--- config.mk ---
export PLATFORM = ihp-sg13g2
export DESIGN_NAME = mem_port_arbiter_flat
export DESIGN_NICKNAME = d
export VERILOG_FILES = /design/src/rtl/mem_port_arbiter_if.sv /design/src/rtl/mem_port_arbiter.sv /design/src/flat_wrapper.sv
export SDC_FILE = /design/constraint.sdc
export NUM_CORES = 1
export LEC_CHECK = 0
export BUFFER_PORTS_ARGS = -buffer_cell sg13g2_buf_1
export CORE_MARGIN = 20
export CORE_UTILIZATION = 44
export CTS_BUF_LIST = sg13g2_buf_4
export DETAILED_ROUTE_END_ITERATION = 10
export PLACE_DENSITY = 0.79
export REMOVE_ABC_BUFFERS = 1
export SETUP_SLACK_MARGIN = 0.4
export SYNTH_ARGS = -nofsm -noshare
export SYNTH_HDL_FRONTEND = slang
export SYNTH_SLANG_ARGS = --single-unit
--- constraint.sdc ---
create_clock -name clock -period 1 [get_ports clock]
set_input_delay 0.1 -clock clock [delete_from_list [all_inputs] [get_ports clock]]
set_output_delay 0.1 -clock clock [all_outputs]
set_load 0.05 [all_outputs]
--- src/rtl/mem_port_arbiter_if.sv ---
// Handshake and memory-side bundle for mem_port_arbiter.
// slave: the arbiter. master: the requesters/memory side (testbench or CPU top).
interface mem_port_arbiter_if #(
  parameter int ADDR_W = 32,
  parameter int DATA_W = 32
);
  logic              cpu_req;
  logic              cpu_wr;
  logic [ADDR_W-1:0] cpu_addr;
  logic [DATA_W-1:0] cpu_wdata;
  logic              cpu_ack;
  logic [DATA_W-1:0] cpu_rdata;

  logic              ldr_req;
  logic              ldr_wr;
  logic [ADDR_W-1:0] ldr_addr;
  logic [DATA_W-1:0] ldr_wdata;
  logic              ldr_ack;
  logic [DATA_W-1:0] ldr_rdata;

  logic [ADDR_W-1:0] mem_addr;
  logic              mem_wr;
  logic [DATA_W-1:0] mem_din;
  logic [DATA_W-1:0] mem_dout;

  modport slave (
    input  cpu_req, cpu_wr, cpu_addr, cpu_wdata,
    output cpu_ack, cpu_rdata,
    input  ldr_req, ldr_wr, ldr_addr, ldr_wdata,
    output ldr_ack, ldr_rdata,
    output mem_addr, mem_wr, mem_din,
    input  mem_dout
  );

  modport master (
    output cpu_req, cpu_wr, cpu_addr, cpu_wdata,
    input  cpu_ack, cpu_rdata,
    output ldr_req, ldr_wr, ldr_addr, ldr_wdata,
    input  ldr_ack, ldr_rdata,
    input  mem_addr, mem_wr, mem_din,
    output mem_dout
  );
endinterface

--- src/rtl/mem_port_arbiter.sv ---
// mem_port_arbiter: shares single-port Memoria between the CPU path and the
// loader/debug port. Serialises accesses, sequences the fixed read latency
// MEM_LAT, returns registered rdata plus a one-cycle ack to the granted side.
// Optional feature macro: MEM_ARB_RR_EN (round-robin on ties; default is
// fixed priority with cpu winning).
module mem_port_arbiter #(
  parameter int ADDR_W  = 32,
  parameter int DATA_W  = 32,
  parameter int MEM_LAT = 2
) (
  input  logic                clock,
  input  logic                reset,
  mem_port_arbiter_if.slave   bus,
  output logic                busy
);

  localparam int CNT_W = (MEM_LAT > 1) ? $clog2(MEM_LAT) : 1;
  localparam logic [CNT_W-1:0] CNT_LAST = CNT_W'(MEM_LAT - 1);

  typedef enum logic [1:0] {IDLE, ACCESS, RESP} state_t;
  typedef enum logic {GNT_CPU, GNT_LDR} gnt_t;

  state_t            state_q, state_d;
  logic [CNT_W-1:0]  cnt_q, cnt_d;
  gnt_t              gnt_q, gnt_d;
  logic [ADDR_W-1:0] addr_q, addr_d;
  logic              wr_q, wr_d;
  logic [DATA_W-1:0] wdata_q, wdata_d;
  logic              cpu_ack_q, cpu_ack_d;
  logic              ldr_ack_q, ldr_ack_d;
  logic [DATA_W-1:0] cpu_rdata_q, cpu_rdata_d;
  logic [DATA_W-1:0] ldr_rdata_q, ldr_rdata_d;
  logic              pick_ldr;

`ifdef MEM_ARB_RR_EN
  gnt_t              last_gnt_q, last_gnt_d;
`endif

  // Arbitration decision among requests currently present.
  always_comb begin
`ifdef MEM_ARB_RR_EN
    pick_ldr = bus.ldr_req && (!bus.cpu_req || (last_gnt_q == GNT_CPU));
`else
    pick_ldr = bus.ldr_req && !bus.cpu_req;
`endif
  end

  // Next-state logic: grant in IDLE, count latency in ACCESS, ack in RESP.
  always_comb begin
    state_d     = state_q;
    cnt_d       = cnt_q;
    gnt_d       = gnt_q;
    addr_d      = addr_q;
    wr_d        = wr_q;
    wdata_d     = wdata_q;
    cpu_ack_d   = 1'b0;
    ldr_ack_d   = 1'b0;
    cpu_rdata_d = cpu_rdata_q;
    ldr_rdata_d = ldr_rdata_q;
`ifdef MEM_ARB_RR_EN
    last_gnt_d  = last_gnt_q;
`endif
    unique case (state_q)
      IDLE: begin
        if (bus.cpu_req || bus.ldr_req) begin
          state_d = ACCESS;
          cnt_d   = '0;
          if (pick_ldr) begin
            gnt_d   = GNT_LDR;
            addr_d  = bus.ldr_addr;
            wr_d    = bus.ldr_wr;
            wdata_d = bus.ldr_wdata;
          end else begin
            gnt_d   = GNT_CPU;
            addr_d  = bus.cpu_addr;
            wr_d    = bus.cpu_wr;
            wdata_d = bus.cpu_wdata;
          end
`ifdef MEM_ARB_RR_EN
          last_gnt_d = gnt_d;
`endif
        end
      end
      ACCESS: begin
        cnt_d = cnt_q + CNT_W'(1);
        if (cnt_q == CNT_LAST) begin
          state_d = RESP;
          // Ack is raised here so it is registered and visible in RESP.
          if (gnt_q == GNT_CPU) begin
            cpu_ack_d = 1'b1;
            if (!wr_q) cpu_rdata_d = bus.mem_dout;
          end else begin
            ldr_ack_d = 1'b1;
            if (!wr_q) ldr_rdata_d = bus.mem_dout;
          end
        end
      end
      RESP: begin
        state_d = IDLE;
      end
      default: begin
        state_d = IDLE;
      end
    endcase
  end

  // State and datapath registers with asynchronous active-low reset.
  always_ff @(posedge clock or negedge reset) begin
    if (!reset) begin
      state_q     <= IDLE;
      cnt_q       <= '0;
      gnt_q       <= GNT_CPU;
      addr_q      <= '0;
      wr_q        <= 1'b0;
      wdata_q     <= '0;
      cpu_ack_q   <= 1'b0;
      ldr_ack_q   <= 1'b0;
      cpu_rdata_q <= '0;
      ldr_rdata_q <= '0;
    end else begin
      state_q     <= state_d;
      cnt_q       <= cnt_d;
      gnt_q       <= gnt_d;
      addr_q      <= addr_d;
      wr_q        <= wr_d;
      wdata_q     <= wdata_d;
      cpu_ack_q   <= cpu_ack_d;
      ldr_ack_q   <= ldr_ack_d;
      cpu_rdata_q <= cpu_rdata_d;
      ldr_rdata_q <= ldr_rdata_d;
    end
  end

`ifdef MEM_ARB_RR_EN
  // Last granted requester; reset to LDR so the first tie goes to cpu.
  always_ff @(posedge clock or negedge reset) begin
    if (!reset) last_gnt_q <= GNT_LDR;
    else        last_gnt_q <= last_gnt_d;
  end
`endif

  // Memory drive from latched copies; write strobe only in first ACCESS cycle.
  always_comb begin
    bus.mem_addr  = addr_q;
    bus.mem_din   = wdata_q;
    bus.mem_wr    = (state_q == ACCESS) && (cnt_q == '0) && wr_q;
    bus.cpu_ack   = cpu_ack_q;
    bus.cpu_rdata = cpu_rdata_q;
    bus.ldr_ack   = ldr_ack_q;
    bus.ldr_rdata = ldr_rdata_q;
    busy          = (state_q != IDLE);
  end

endmodule

--- src/flat_wrapper.sv ---
// flat-port wrapper written by rule: the top's interface ports become plain ports
module mem_port_arbiter_flat 
#(
  parameter int ADDR_W  = 32,
  parameter int DATA_W  = 32,
  parameter int MEM_LAT = 2
)
  (clock, reset, busy, bus_cpu_req, bus_cpu_wr, bus_cpu_addr, bus_cpu_wdata, bus_cpu_ack, bus_cpu_rdata, bus_ldr_req, bus_ldr_wr, bus_ldr_addr, bus_ldr_wdata, bus_ldr_ack, bus_ldr_rdata, bus_mem_addr, bus_mem_wr, bus_mem_din, bus_mem_dout);
  mem_port_arbiter_if #(.ADDR_W(ADDR_W), .DATA_W(DATA_W)) bus_i ();
  input  logic clock;
  input  logic reset;
  output logic busy;
  input wire logic [$bits(bus_i.cpu_req)-1:0] bus_cpu_req;
  input wire logic [$bits(bus_i.cpu_wr)-1:0] bus_cpu_wr;
  input wire logic [$bits(bus_i.cpu_addr)-1:0] bus_cpu_addr;
  input wire logic [$bits(bus_i.cpu_wdata)-1:0] bus_cpu_wdata;
  output wire logic [$bits(bus_i.cpu_ack)-1:0] bus_cpu_ack;
  output wire logic [$bits(bus_i.cpu_rdata)-1:0] bus_cpu_rdata;
  input wire logic [$bits(bus_i.ldr_req)-1:0] bus_ldr_req;
  input wire logic [$bits(bus_i.ldr_wr)-1:0] bus_ldr_wr;
  input wire logic [$bits(bus_i.ldr_addr)-1:0] bus_ldr_addr;
  input wire logic [$bits(bus_i.ldr_wdata)-1:0] bus_ldr_wdata;
  output wire logic [$bits(bus_i.ldr_ack)-1:0] bus_ldr_ack;
  output wire logic [$bits(bus_i.ldr_rdata)-1:0] bus_ldr_rdata;
  output wire logic [$bits(bus_i.mem_addr)-1:0] bus_mem_addr;
  output wire logic [$bits(bus_i.mem_wr)-1:0] bus_mem_wr;
  output wire logic [$bits(bus_i.mem_din)-1:0] bus_mem_din;
  input wire logic [$bits(bus_i.mem_dout)-1:0] bus_mem_dout;
  assign bus_i.cpu_req = bus_cpu_req;
  assign bus_i.cpu_wr = bus_cpu_wr;
  assign bus_i.cpu_addr = bus_cpu_addr;
  assign bus_i.cpu_wdata = bus_cpu_wdata;
  assign bus_cpu_ack = bus_i.cpu_ack;
  assign bus_cpu_rdata = bus_i.cpu_rdata;
  assign bus_i.ldr_req = bus_ldr_req;
  assign bus_i.ldr_wr = bus_ldr_wr;
  assign bus_i.ldr_addr = bus_ldr_addr;
  assign bus_i.ldr_wdata = bus_ldr_wdata;
  assign bus_ldr_ack = bus_i.ldr_ack;
  assign bus_ldr_rdata = bus_i.ldr_rdata;
  assign bus_mem_addr = bus_i.mem_addr;
  assign bus_mem_wr = bus_i.mem_wr;
  assign bus_mem_din = bus_i.mem_din;
  assign bus_i.mem_dout = bus_mem_dout;
  mem_port_arbiter #(.ADDR_W(ADDR_W), .DATA_W(DATA_W), .MEM_LAT(MEM_LAT)) u_core (.clock(clock), .reset(reset), .bus(bus_i), .busy(busy));
endmodule
--- ihp-sg13g2_excerpts/config.mk ---
# Excerpt of ihp-sg13g2/config.mk
# A value set with ?= is a default, which the design's own settings replace.
export DONT_USE_CELLS += \
sg13g2_lgcp_1 \
sg13g2_sighold \
sg13g2_slgcp_1 \
sg13g2_dfrbp_2
export IO_PLACER_V ?= Metal2
export IO_PLACER_H ?= Metal3
export CORE_MARGIN ?= 17.5
export PLACE_DENSITY ?= 0.65
export MIN_ROUTING_LAYER    ?= Metal2
export MAX_ROUTING_LAYER    ?= Metal5
--- ihp-sg13g2_excerpts/tech.lef ---
# Excerpt of ihp-sg13g2/lef/sg13g2_tech.lef
LAYER Metal2
  TYPE ROUTING ;
  DIRECTION VERTICAL ;
  PITCH 0.48 ;
  WIDTH 0.20 ;
END Metal2
LAYER Metal3
  TYPE ROUTING ;
  DIRECTION HORIZONTAL ;
  PITCH 0.42 ;
  WIDTH 0.20 ;
END Metal3
LAYER Metal4
  TYPE ROUTING ;
  DIRECTION VERTICAL ;
  PITCH 0.48 ;
  WIDTH 0.20 ;
END Metal4
LAYER Metal5
  TYPE ROUTING ;
  DIRECTION HORIZONTAL ;
  PITCH 0.42 ;
  WIDTH 0.20 ;
END Metal5
# Excerpt of ihp-sg13g2/lef/sg13g2_stdcell.lef
SITE CoreSite
  CLASS CORE ;
  SIZE 0.48 BY 3.78 ;
END CoreSite
--- ihp-sg13g2_excerpts/setRC.tcl ---
# Excerpt of ihp-sg13g2/setRC.tcl
# kohm/um and pF/um, for estimates until the routed wires are extracted.
set_layer_rc -layer Metal2 -resistance 2.53519E-03 -capacitance 1.69121E-04
set_layer_rc -layer Metal3 -resistance 1.54329E-03 -capacitance 1.82832E-04
set_layer_rc -layer Metal4 -resistance 6.31424E-04 -capacitance 1.66454E-04
set_layer_rc -layer Metal5 -resistance 6.84051E-04 -capacitance 8.57431E-05
set_wire_rc -signal -resistance 2.07259E-03 -capacitance 1.73072E-04
set_wire_rc -clock -resistance 2.48603E-03 -capacitance 1.44812E-04
--- ihp-sg13g2_excerpts/cells.lib ---
/* Parts of the Liberty data used for synthesis and timing (excerpt, values as in the source).
   Cells: for some kinds of gate, the type with the most instances after synthesis of the first run.
   Some cells of the worst setup path after layout of the first run are included. Some of that
   path's arcs have their delay table, with only the index points near the path's slews and loads.
   Other cells, attributes and tables are omitted. */
/* ihp-sg13g2/lib/sg13g2_stdcell_typ_1p20V_25C.lib */
library (sg13g2_stdcell_typ_1p20V_25C) {
  delay_model : table_lookup;
  capacitive_load_unit (1,pf);
  leakage_power_unit : "1pW";
  time_unit : "1ns";
  voltage_unit : "1V";
  input_threshold_pct_fall : 50;
  input_threshold_pct_rise : 50;
  nom_temperature : 25;
  nom_voltage : 1.2;
  output_threshold_pct_fall : 50;
  output_threshold_pct_rise : 50;
  slew_lower_threshold_pct_fall : 20;
  slew_lower_threshold_pct_rise : 20;
  slew_upper_threshold_pct_fall : 80;
  slew_upper_threshold_pct_rise : 80;
  operating_conditions (sg13g2_stdcell_typ_1p20V_25C) {
    process : 1;
    temperature : 25;
    voltage : 1.2;
  }
  lu_table_template (TIMING_DELAY_7x7ds1) {
    variable_1 : input_net_transition;
    variable_2 : total_output_net_capacitance;
  }
  cell (sg13g2_and2_1) {
    area : 9.072;
    pin (X) {
      direction : "output";
      function : "(A*B)";
      timing () {
        related_pin : "B";
        timing_sense : positive_unate;
        timing_type : combinational;
        cell_rise (TIMING_DELAY_7x7ds1) {
          index_1 ("0.0186, 0.0966");
          index_2 ("0.001, 0.0234");
          values ( \
            "0.0708644, 0.139707", \
            "0.101782, 0.171414" \
          );
        }
      }
    }
    pin (A) {
      direction : "input";
      capacitance : 0.00254256;
    }
    pin (B) {
      direction : "input";
      capacitance : 0.00253612;
    }
  }
  cell (sg13g2_buf_8) {
    area : 23.5872;
    cell_leakage_power : 692.69;
    pin (X) {
      direction : "output";
      function : "A";
      timing () {
        related_pin : "A";
        timing_sense : positive_unate;
        timing_type : combinational;
        cell_rise (TIMING_DELAY_7x7ds1) {
          index_1 ("0.0186, 0.0966");
          index_2 ("0.001, 0.1872, 0.312");
          values ( \
            "0.0558704, 0.128711, 0.172578", \
            "0.0936785, 0.167695, 0.211413" \
          );
        }
      }
    }
    pin (A) {
      direction : "input";
      capacitance : 0.00856578;
    }
  }
  cell (sg13g2_dfrbpq_1) {
    area : 48.9888;
    cell_leakage_power : 510.516;
    pin (Q) {
      direction : "output";
      function : "IQ";
    }
    pin (CLK) {
      direction : "input";
      capacitance : 0.00276968;
    }
    pin (D) {
      direction : "input";
      capacitance : 0.00141962;
    }
    pin (RESET_B) {
      direction : "input";
      capacitance : 0.00508666;
    }
    ff (IQ,IQN) {
      clear : "RESET_B'";
      clocked_on : "CLK";
      next_state : "D";
    }
  }
  cell (sg13g2_dfrbpq_2) {
    area : 50.8032;
    pin (Q) {
      direction : "output";
      function : "IQ";
      timing () {
        related_pin : "CLK";
        timing_sense : non_unate;
        timing_type : rising_edge;
        cell_fall (TIMING_DELAY_7x7ds1) {
          index_1 ("0.0186, 0.0966");
          index_2 ("0.001, 0.0468");
          values ( \
            "0.166796, 0.229169", \
            "0.204373, 0.266674" \
          );
        }
      }
    }
    pin (CLK) {
      direction : "input";
      capacitance : 0.00277906;
    }
    pin (D) {
      direction : "input";
      capacitance : 0.00142328;
    }
    pin (RESET_B) {
      direction : "input";
      capacitance : 0.00513072;
    }
    ff (IQ,IQN) {
      clear : "RESET_B'";
      clocked_on : "CLK";
      next_state : "D";
    }
  }
  cell (sg13g2_inv_1) {
    area : 5.4432;
    cell_leakage_power : 63.0032;
    pin (Y) {
      direction : "output";
      function : "!(A)";
    }
    pin (A) {
      direction : "input";
      capacitance : 0.00286745;
    }
  }
  cell (sg13g2_mux2_1) {
    area : 18.144;
    cell_leakage_power : 246.339;
    pin (X) {
      direction : "output";
      function : "(!S*A0)+(S*A1)";
    }
    pin (A0) {
      direction : "input";
      capacitance : 0.00278055;
    }
    pin (A1) {
      direction : "input";
      capacitance : 0.00288461;
    }
    pin (S) {
      direction : "input";
      capacitance : 0.00505031;
    }
  }
  cell (sg13g2_nor2_1) {
    area : 7.2576;
    cell_leakage_power : 82.9235;
    pin (Y) {
      direction : "output";
      function : "!(A+B)";
    }
    pin (A) {
      direction : "input";
      capacitance : 0.00304068;
    }
    pin (B) {
      direction : "input";
      capacitance : 0.00291906;
    }
  }
  cell (sg13g2_nor2_2) {
    area : 10.8864;
    pin (Y) {
      direction : "output";
      function : "!(A+B)";
      timing () {
        related_pin : "A";
        timing_sense : negative_unate;
        timing_type : combinational;
        cell_rise (TIMING_DELAY_7x7ds1) {
          index_1 ("0.0186, 0.0966");
          index_2 ("0.001, 0.0234");
          values ( \
            "0.0393946, 0.106203", \
            "0.0627281, 0.136898" \
          );
        }
      }
    }
    pin (A) {
      direction : "input";
      capacitance : 0.00580332;
    }
    pin (B) {
      direction : "input";
      capacitance : 0.00560432;
    }
  }
}
* Use of the excerpt's cells after synthesis of the first run *
instances and area
  cell              count  total area (um^2)
  mux2_1            190    3,447.4
  dfrbpq_1          135    6,613.5
  buf_8             10     235.9
  nor2_1            6      43.5
  inv_1             4      21.8
  and2_1            1      9.1
  other types (12)  26     328.4
  total             372    10,699.5

* Worst setup path after layout of the first run, arc by arc *
Loads are pin plus wire capacitance. Wire resistance can move a delay away from a plain table lookup.

start of the path
  path type = register -> output
  clock arrival at the launching flip-flop = 0.3647 ns

arc by arc
  cell      pins      transitions   input wire delay (ns)  input slew (ns)  load capacitance (pF)  arc delay (ns)
  dfrbpq_2  CLK to Q  rise to fall  0.0000                 0.0357           0.0148                 0.1938
  nand2b_1  A_N to Y  fall to fall  0.0000                 0.0357           0.0123                 0.1179
  nor2_2    A to Y    fall to rise  0.0002                 0.0830           0.0076                 0.0802
  and2_1    B to X    rise to rise  0.0001                 0.0533           0.0104                 0.1137
  buf_8     A to X    rise to rise  0.0001                 0.0554           0.0579                 0.0955

at the end point
  data arrival time = 0.9675 ns
  data required time = 0.9000 ns
  path slack = -0.0675 ns

==> results.sh, run 1 <==
export IMPL_outcome="finished with violations"
export IMPL_crit_arrival_ns=0.97
export IMPL_io_pins=298
export IMPL_startpoint="u_core.state_q[1]"
export IMPL_worst_pin_slew_ns=0.263
export IMPL_die_y_um=196
export IMPL_wire_per_inst_um=40.0
export IMPL_clock_latency_ns=0.39
export IMPL_overflow=0
export IMPL_peakVddDrop_mv=20.8
export IMPL_grt_pass1_wl_um=51200
export IMPL_core_area_um2=23500
export IMPL_finalCritPeriodShare=1.07
export IMPL_hold_class="input pin to flip-flop"
export IMPL_p_per_area_nw_per_um2=1690
export IMPL_violations="fanout limit, setup timing"
export IMPL_cts_buffers_inserted=49
export IMPL_rsz0062_at_grt="true"
export IMPL_muxShareOfSynthArea=0.330
export IMPL_final_common_cell="buf_1"
export IMPL_worstSetupStartpointType="flip-flop"
export IMPL_track_usage=0.121
export IMPL_start_util=0.455
export IMPL_yosysWarnings=1
export IMPL_worst_slack_ns=-0.0675
export IMPL_r2r_start="u_core.state_q[0]"
export IMPL_cap_viol_max_count=0
export IMPL_die_x_um=196
export IMPL_n_antenna_cell=0
export IMPL_reg2reg_slack_ns=-0.05
export IMPL_worstSetupPathType="flip-flop to output pin"
export IMPL_drc=0
export IMPL_port_buffers=297
export IMPL_reg2reg_depth=6
export IMPL_synth_comb_area_leader="multiplexers"
export IMPL_reg2reg_to="u_core.bus.mem_addr[21]"
export IMPL_synth_compound_area_frac=0.00101
export IMPL_syn_area_um2=10700
export IMPL_placed_cell_area_um2=13500
export IMPL_drt_pass1_iterations=4
export IMPL_avgViaCountPerCell=5.86
export IMPL_dpl_hpwl_um=21800
export IMPL_rows=40
export IMPL_clk_pin_slew_ns=0.04
export IMPL_wirelength_um=39600
export IMPL_drv_fanout=1
export IMPL_cts_sinks=135
export IMPL_tapCellCount=0
export IMPL_synthSimpleGateAreaFrac=0.0132
export IMPL_final_cell_mix="buf_1, mux2_1, buf_8"
export IMPL_synth_seq_cells=135
export IMPL_setup_viol=51
export IMPL_seqCellArea_um2=6850
export IMPL_die_area_um2=38400
export IMPL_ant_nets=0
export IMPL_power_uw=32700
export IMPL_multi_input_area_um2=3710
export IMPL_vias=5795
export IMPL_synth_xor_area_frac=0.00136
export IMPL_grt_max_degree=17
export IMPL_setup_worst_path_end="bus_mem_wr"
export IMPL_drive_above_1_share=0.384
export IMPL_htree_levels=5
export IMPL_relSlewSlack=0.895
export IMPL_area_growth_pct=80.9
export IMPL_routabilityCongestion=0.680
export IMPL_fmax_mhz=937
export IMPL_tns_ns=-0.615
export IMPL_final_setup_skew_ns=0.0217
export IMPL_cts_root_buf="buf_4"
export IMPL_worstSetupEndpointType="output pin"
export IMPL_drv_slew=0
export IMPL_grt_pass1_vias=5937
export IMPL_required_ns=0.90
export IMPL_cts_tree="built"
export IMPL_layout_nets=1150
export IMPL_hold_slack_ns=0.0194
export IMPL_period_minus_slack_ns=1.07
export IMPL_synth_yosys_seq_area_share=0.618
export IMPL_fill_cells=648
export IMPL_synth_avg_cell_area_um2=28.8
export IMPL_clk_path_buf_depth=3
export IMPL_antenna_found_initial=0
export IMPL_drt_initial_drc_count=510
export IMPL_ys_types=18
export IMPL_netlist_instances=372
export IMPL_leakagePower_uw=0.539
export IMPL_design_area_um2=19400
export IMPL_timing_final_hold_violations=0
export IMPL_critPathMaxFanout=3
[kinds of logic (layout without fill, tap and decap cells)]
kind of cell    after synthesis  after routing
compound gates                1              1
xor+xnor                      1              1
buf+inv                      26            643
flops                       135            135
mux                         194            194
simple gates                 15             15
[where the power goes]
part,switching (µW),total [µW],internal [µW]
sequential,1650,13100,11500
clock,1550,3360,1810
combinational,7540,16200,8670
[repair_timing]
item                                    CTS  global route
hold buffers                             63            23
setup buffers                            76            52
endpoints found under the hold margin    84            17
gates cloned                              0             0
resized for setup                       553            11
pin swaps                                 1             2
endpoints found under the setup margin  267           267
[area by class of cell]
class	instances	share of cell area
timing repair buffer	583	0.415
clock buffer	49	0.0367
multi-input combinational	211	0.192
clock inverter	7	0.00197
sequential	135	0.354
inverter	4	0.00141
[flip-flops by register name (all words and copies together), names as in the netlist]
name / cells
u_core.cnt_q: 1
u_core.gnt_q: 1
u_core.wr_q: 1
u_core.bus.cpu_rdata: 32
u_core.state_q: 2
u_core.bus.ldr_ack: 1
u_core.bus.mem_din: 32
u_core.bus.ldr_rdata: 32
u_core.bus.cpu_ack: 1
u_core.bus.mem_addr: 32
[how the worst min path moves through the flow]
stage / start / to / slack, ns / cells after the start
finish: bus_ldr_addr[20] / u_core.bus.mem_addr[20] / 0.02 / 3
global route: bus_ldr_addr[20] / u_core.bus.mem_addr[20] / -0.02 / 3
CTS: bus_cpu_addr[3] / u_core.bus.mem_addr[3] / 0.0006 / 3
detailed placement: u_core.gnt_q / u_core.bus.cpu_ack / 0.27 / 1
global placement: u_core.gnt_q / u_core.bus.cpu_ack / 0.27 / 1
floorplan: bus_cpu_req / u_core.gnt_q / 0.18 / 1
[worst max-delay path, stage by stage, from the launching register on]
cell and delay (ns):
dfrbpq_2 0.19, nand2b_1 0.12, nor2_2 0.08, and2_1 0.11, buf_8 0.10
[per-layer routing]
| metal | vias to the layer above | wire length, µm | part of all wire | track usage |
|---|---|---|---|---|
| Metal1 | 2666 | - | - | - |
| Metal2 | 2902 | 20900 | 0.53 | 0.299 |
| Metal3 | 227 | 17000 | 0.43 | 0.192 |
| Metal4 | 0 | 1690 | 0.043 | 0.00459 |
| Metal5 | - | 0 | 0 | 0 |
[metrics by stage]
| step | util | setup WS, ns | instances |
|---|---|---|---|
| 2_1_floorplan | - | -1.88 | 350 |
| 3_3_place_gp | 0.574 | -0.0747 | 719 |
| 3_5_place_dp | 0.574 | -0.0995 | 719 |
| 4_1_cts | 0.788 | -0.0659 | 914 |
| 5_1_grt | 0.823 | -0.135 | 989 |
| 6_report | 0.823 | -0.0675 | 989 |
[cell usage after synthesis (all sizes together)]
master	instances	share of area
xnor2	1	0.0014
or2	1	0.00085
nor2	6	0.0041
nand3b	1	0.0012
mux2	194	0.33
buf	22	0.035
and2	1	0.00085
nor3	2	0.0031
a22oi	1	0.0010
inv	4	0.0020
nor2b	2	0.0017
dfrbpq	135	0.62
nand2	1	0.00068
nand2b	1	0.00085
Note: power is estimated with default switching activity, not from simulation.
==> run 2: changes to the inputs <==
--- a/config.mk
+++ b/config.mk
@@ -5,7 +5,7 @@
 export SDC_FILE = /design/constraint.sdc
 export NUM_CORES = 1
 export LEC_CHECK = 0
-export BUFFER_PORTS_ARGS = -buffer_cell sg13g2_buf_1
+export BUFFER_PORTS_ARGS = -buffer_cell sg13g2_buf_2
 export CORE_MARGIN = 20
 export CORE_UTILIZATION = 44
 export CTS_BUF_LIST = sg13g2_buf_4
==> run 2 against run 1 <==
The run still ends with fanout limit, setup timing unresolved; combinational power up 6%; clock skew shrank 0.0032 ns; non-clock buffer count rose by 18; critical endpoint is now u_core.bus.cpu_rdata[5]; critical path depth increased by 2; setup slack got worse by 0.13 ns; cell area is 3.0% higher; die area stayed put; via count increased by 3.3%; routed wire length rose by 4.3%; highest routed layer is now Metal5; largest cell class unchanged; count of clock-buffer cells in the layout did not move.
==> results.sh, run 2 (synthesized netlist as in run 1, its figures left out) <==
export IMPL_violations="fanout limit, setup timing"
export IMPL_ant_nets=0
export IMPL_setup_viol=99
export IMPL_drt_pass1_iterations=5
export IMPL_final_common_cell="mux2_1"
export IMPL_relSlewSlack=0.891
export IMPL_die_area_um2=38400
export IMPL_fill_cells=576
export IMPL_worst_hold_startpoint="bus_ldr_wdata[6]"
export IMPL_outcome="finished with violations"
export IMPL_reg2reg_to="u_core.bus.cpu_rdata[5]"
export IMPL_rsz0062_at_grt="true"
export IMPL_final_cell_mix="mux2_1, buf_2, buf_1"
export IMPL_peakVddDrop_mv=33.1
export IMPL_cts_buffers_inserted=49
export IMPL_die_y_um=196
export IMPL_worst_pin_slew_ns=0.274
export IMPL_reg2reg_slack_ns=-0.20
export IMPL_vias=5986
export IMPL_cts_sinks=135
export IMPL_fmax_mhz=834
export IMPL_critPathMaxFanout=8
export IMPL_worst_slack_ns=-0.199
export IMPL_tapCellCount=0
export IMPL_clk_path_buf_depth=3
export IMPL_area_growth_pct=86.3
export IMPL_reg2reg_depth=6
export IMPL_grt_max_degree=17
export IMPL_hold_class="input pin to flip-flop"
export IMPL_start_util=0.455
export IMPL_place_ws_ns=-0.0879
export IMPL_final_util=0.848
export IMPL_worstSetupPathType="flip-flop to flip-flop"
export IMPL_clk_pin_slew_ns=0.05
export IMPL_io_pins=298
export IMPL_final_setup_skew_ns=0.0185
export IMPL_grt_pass1_vias=5939
export IMPL_finalCritPeriodShare=1.20
export IMPL_cts_root_buf="buf_4"
export IMPL_track_usage=0.122
export IMPL_drv_slew=0
export IMPL_overflow=0
export IMPL_rows=40
export IMPL_dpl_hpwl_um=22000
export IMPL_die_x_um=196
export IMPL_avgViaCountPerCell=5.94
export IMPL_period_minus_slack_ns=1.20
export IMPL_placed_cell_area_um2=14000
export IMPL_routabilityCongestion=0.664
export IMPL_route_metal3_wl_um=18100
export IMPL_grt_pass1_wl_um=51500
export IMPL_metal4_length_um=2100
export IMPL_wire_per_inst_um=41.0
export IMPL_cts_tree="built"
export IMPL_wirelength_um=41300
export IMPL_required_ns=1.25
export IMPL_clock_latency_ns=0.38
export IMPL_r2r_start="u_core.state_q[1]"
export IMPL_layout_nets=1168
export IMPL_worstSetupStartpointType="flip-flop"
export IMPL_crit_arrival_ns=1.45
export IMPL_drv_fanout=1
export IMPL_whs_endpoint="u_core.bus.mem_din[6]"
export IMPL_whs_path_depth=3
export IMPL_drt_initial_drc_count=501
export IMPL_htree_levels=5
export IMPL_tns_ns=-9.47
export IMPL_drive_above_1_share=0.545
export IMPL_p_per_area_nw_per_um2=1690
export IMPL_antenna_found_initial=0
export IMPL_core_area_um2=23500
export IMPL_timing_final_hold_violations=0
export IMPL_port_buffers=297
export IMPL_power_uw=33800
export IMPL_design_area_um2=19900
export IMPL_metal2_length_um=21100
export IMPL_drc=0
export IMPL_cap_viol_max_count=0
export IMPL_worstSetupEndpointType="flip-flop"
export IMPL_leakagePower_uw=0.526
export IMPL_n_antenna_cell=0
[run 2: changes by cell type in the layout (fill, tap and decap cells not counted)]
cell / before / now
buf_2: 17 / 181
buf_1: 305 / 165
buf_16: 8 / 15
dlygate4sd3_1: 86 / 80
buf_4: 54 / 49
dfrbpq_1: 7 / 3
dfrbpq_2: 128 / 132
buf_8: 162 / 160
inv_2: 0 / 1
inv_4: 1 / 0
nor2_1: 3 / 2
nor2_2: 3 / 4
[run 2: worst max path at each step]
| stage | startpoint | to | slack, ns | cells after the start |
|---|---|---|---|---|
| 2_1_floorplan | u_core.state_q[0] | u_core.bus.mem_addr[0] | -1.88 | 3 |
| 3_3_place_gp | u_core.state_q[1] | u_core.bus.ldr_rdata[28] | -0.02 | 5 |
| 3_5_place_dp | u_core.state_q[1] | u_core.bus.ldr_rdata[23] | -0.09 | 5 |
| 4_1_cts | u_core.state_q[0] | bus_mem_wr | -0.11 | 5 |
| 5_1_grt | u_core.state_q[1] | u_core.bus.cpu_rdata[5] | -0.26 | 6 |
| 6_report | u_core.state_q[1] | u_core.bus.cpu_rdata[5] | -0.20 | 6 |
[run 2: critical path, stage by stage (launching register included)]
cell and delay, ns:
dfrbpq_2 0.19, nand3b_1 0.14, buf_2 0.13, nor3_2 0.16
buf_8 0.16, buf_16 0.09, mux2_1 0.19
[run 2: layer usage]
metal | vias to the layer above | part of all wire | global-route usage
Metal2 | 3027 | 0.51 | 0.297
Metal1 | 2704 | - | -
Metal3 | 251 | 0.44 | 0.201
Metal5 | - | 0.00063 | 0
Metal4 | 4 | 0.051 | 0.00126
[run 2: power breakdown]
part / switching (µW) / internal (µW)
clock: 1670 / 1810
combinational: 7840 / 9280
sequential: 1710 / 11500
[run 2: stage by stage]
step / instances / hold WS [ns]
finish: 1007 / 0.0213
global placement: 716 / 0.264
detailed placement: 716 / 0.270
floorplan: 350 / 0.179
CTS: 918 / 0.0000636
global route: 1007 / -0.00611
[run 2: area by class of cell]
cell class / count / area (µm²) / area share
clock inverter: 7 / 38.1 / 0.00191
sequential: 135 / 6850 / 0.344
multi-input combinational: 211 / 3710 / 0.186
timing repair buffer: 601 / 8600 / 0.431
clock buffer: 49 / 711 / 0.0357
inverter: 4 / 23.6 / 0.00118
[run 2: what timing repair did]
action,in CTS,in global routing
hold endpoints to repair,79,19
pin swaps,7,3
setup endpoints to repair,267,267
setup buffers,93,62
hold buffers,53,27
resized for setup,429,20
==> run 3: changes to the inputs <==
--- a/config.mk
+++ b/config.mk
@@ -6,11 +6,13 @@
 export NUM_CORES = 1
 export LEC_CHECK = 0
 export BUFFER_PORTS_ARGS = -buffer_cell sg13g2_buf_2
+export CELL_PAD_IN_SITES_DETAIL_PLACEMENT = 2
+export CELL_PAD_IN_SITES_GLOBAL_PLACEMENT = 2
 export CORE_MARGIN = 20
-export CORE_UTILIZATION = 44
+export CORE_UTILIZATION = 30
 export CTS_BUF_LIST = sg13g2_buf_4
 export DETAILED_ROUTE_END_ITERATION = 10
-export PLACE_DENSITY = 0.79
+export PLACE_DENSITY_LB_ADDON = 0.1
 export REMOVE_ABC_BUFFERS = 1
 export SETUP_SLACK_MARGIN = 0.4
 export SYNTH_ARGS = -nofsm -noshare
==> run 3 against run 2 <==
The run still ends with fanout limit, setup timing unresolved; worst hold slack gained 0.00066 ns; clock power fell by 1%; critical path depth fell by 2; highest routed layer is now Metal4; final cell count grew 8.4%; register-to-register slack improved by 0.12 ns; non-clock buffer count up 85; core utilization down 23 points; largest cell class unchanged; critical endpoint is now bus_mem_wr.
==> results.sh, run 3 (synthesized netlist as in run 1, its figures left out) <==
export IMPL_drv_fanout=1
export IMPL_die_area_um2=52400
export IMPL_clock_latency_ns=0.40
export IMPL_tns_ns=-1.21
export IMPL_wirelength_um=46000
export IMPL_r2r_start="u_core.state_q[0]"
export IMPL_cts_buffers_inserted=49
export IMPL_leakagePower_uw=1.11
export IMPL_required_ns=0.90
export IMPL_whs_endpoint="u_core.bus.mem_din[15]"
export IMPL_peakVddDrop_mv=39.6
export IMPL_seq_power_share=0.383
export IMPL_final_setup_skew_ns=0.0173
export IMPL_reg2reg_slack_ns=-0.08
export IMPL_drt_pass1_iterations=4
export IMPL_avgViaCountPerCell=5.41
export IMPL_power_switching_uw=11200
export IMPL_grt_pass1_vias=6440
export IMPL_wire_per_inst_um=42.2
export IMPL_cap_viol_max_count=0
export IMPL_ant_nets=0
export IMPL_overflow=0
export IMPL_critPathMaxFanout=3
export IMPL_grt_pass1_wl_um=55600
export IMPL_swShare=0.325
export IMPL_die_x_um=229
export IMPL_drt_initial_drc_count=240
export IMPL_htree_levels=5
export IMPL_worst_slack_ns=-0.0875
export IMPL_p_int_uw=23200
export IMPL_multi_input_area_um2=3720
export IMPL_fill_cells=1787
export IMPL_violations="fanout limit, setup timing"
export IMPL_relSlewSlack=0.906
export IMPL_worst_pin_slew_ns=0.237
export IMPL_area_growth_pct=102
export IMPL_tapCellCount=0
export IMPL_drive_above_1_share=0.522
export IMPL_route_metal3_wl_um=18800
export IMPL_port_buffers=297
export IMPL_seqCellArea_um2=6850
export IMPL_dpl_hpwl_um=25200
export IMPL_cts_tree="built"
export IMPL_period_minus_slack_ns=1.09
export IMPL_hold_class="input pin to flip-flop"
export IMPL_worstSetupEndpointType="output pin"
export IMPL_outcome="finished with violations"
export IMPL_reg2reg_depth=7
export IMPL_power_frac_clock=0.100
export IMPL_timing_final_hold_violations=0
export IMPL_metal4_length_um=440
export IMPL_crit_arrival_ns=0.99
export IMPL_routabilityCongestion=0.612
export IMPL_clk_pin_slew_ns=0.04
export IMPL_finalCritPeriodShare=1.09
export IMPL_clk_path_buf_depth=3
export IMPL_worstSetupPathType="flip-flop to output pin"
export IMPL_vias=5903
export IMPL_worstSetupStartpointType="flip-flop"
export IMPL_reg2reg_to="u_core.bus.cpu_rdata[5]"
export IMPL_drc=0
export IMPL_whs_path_depth=3
export IMPL_final_util=0.619
export IMPL_drv_slew=0
export IMPL_metal2_length_um=26800
export IMPL_setup_viol=50
export IMPL_final_common_cell="mux2_1"
export IMPL_track_usage=0.0979
export IMPL_antenna_found_initial=0
export IMPL_rsz0062_at_grt="true"
export IMPL_start_util=0.306
export IMPL_die_y_um=229
export IMPL_final_cell_mix="mux2_1, buf_2, buf_1"
export IMPL_fmax_mhz=919
export IMPL_io_pins=298
export IMPL_comb_power_share=0.518
export IMPL_grt_max_degree=17
export IMPL_rows=49
export IMPL_cts_sinks=135
export IMPL_core_area_um2=34900
export IMPL_cts_root_buf="buf_4"
export IMPL_worst_hold_startpoint="bus_ldr_wdata[15]"
export IMPL_layout_nets=1253
export IMPL_p_per_area_nw_per_um2=1590
export IMPL_n_antenna_cell=0
run 3: worst max-delay path by stage:
stage | startpoint | to | slack, ns | cells past startpoint
3_3_place_gp | bus_ldr_req | u_core.bus.mem_din[29] | -0.05 | 7
4_1_cts | u_core.state_q[1] | bus_mem_wr | -0.09 | 4
6_report | u_core.state_q[1] | bus_mem_wr | -0.09 | 4
2_1_floorplan | u_core.state_q[0] | u_core.bus.mem_addr[0] | -1.88 | 3
5_1_grt | u_core.state_q[1] | bus_mem_wr | -0.17 | 4
3_5_place_dp | bus_ldr_req | u_core.bus.mem_din[8] | -0.08 | 7
run 3: layout make-up:
class | count | share of cell area
Clock buffer | 49 | 0.0329
Clock inverter | 7 | 0.00176
Inverter | 4 | 0.00117
Multi-Input combinational cell | 211 | 0.172
Sequential cell | 135 | 0.317
Timing Repair Buffer | 686 | 0.476
run 3: routing by layer:
layer,up-vias,global-route usage,share of wire
Metal4,0,0.000927,0.0096
Metal2,2984,0.247,0.58
Metal1,2879,-,-
Metal3,40,0.154,0.41
Metal5,-,0,0
run 3: through the flow:
| step | total power, µW | setup slack (ns) | area [µm²] | std cells | hold WS, ns |
|---|---|---|---|---|---|
| 6_report | 34400 | -0.0875 | 21600 | 1092 | 0.0220 |
| 5_1_grt | 35500 | -0.171 | 21600 | 1092 | -0.00264 |
| 4_1_cts | 32700 | -0.0906 | 20400 | 997 | 0.000482 |
| 3_5_place_dp | 22900 | -0.0778 | 14200 | 726 | 0.279 |
| 3_3_place_gp | 22700 | -0.0537 | 14200 | 726 | 0.278 |
| 2_1_floorplan | 18400 | -1.88 | 10300 | 350 | 0.179 |
run 3: worst max-delay path: stages (launching register included):
cell	delay (ns)
dfrbpq_2	0.19
nand2b_2	0.12
nor2_2	0.07
and2_2	0.13
buf_8	0.09
run 3: repair_timing:
action,CTS,global route
setup buffers,98,58
endpoints found under the hold margin,112,23
endpoints found under the setup margin,267,267
hold buffers,117,37
gates resized for setup,441,22
pin swaps,4,5
run 3: power groups by stage:
stage	combinational [µW]	sequential, µW	clock [µW]
4_1_cts	16500	12900	3310
3_3_place_gp	10800	12000	0
2_1_floorplan	2650	15800	0
5_1_grt	18400	13300	3750
3_5_place_dp	10900	12000	0
6_report	17800	13100	3430
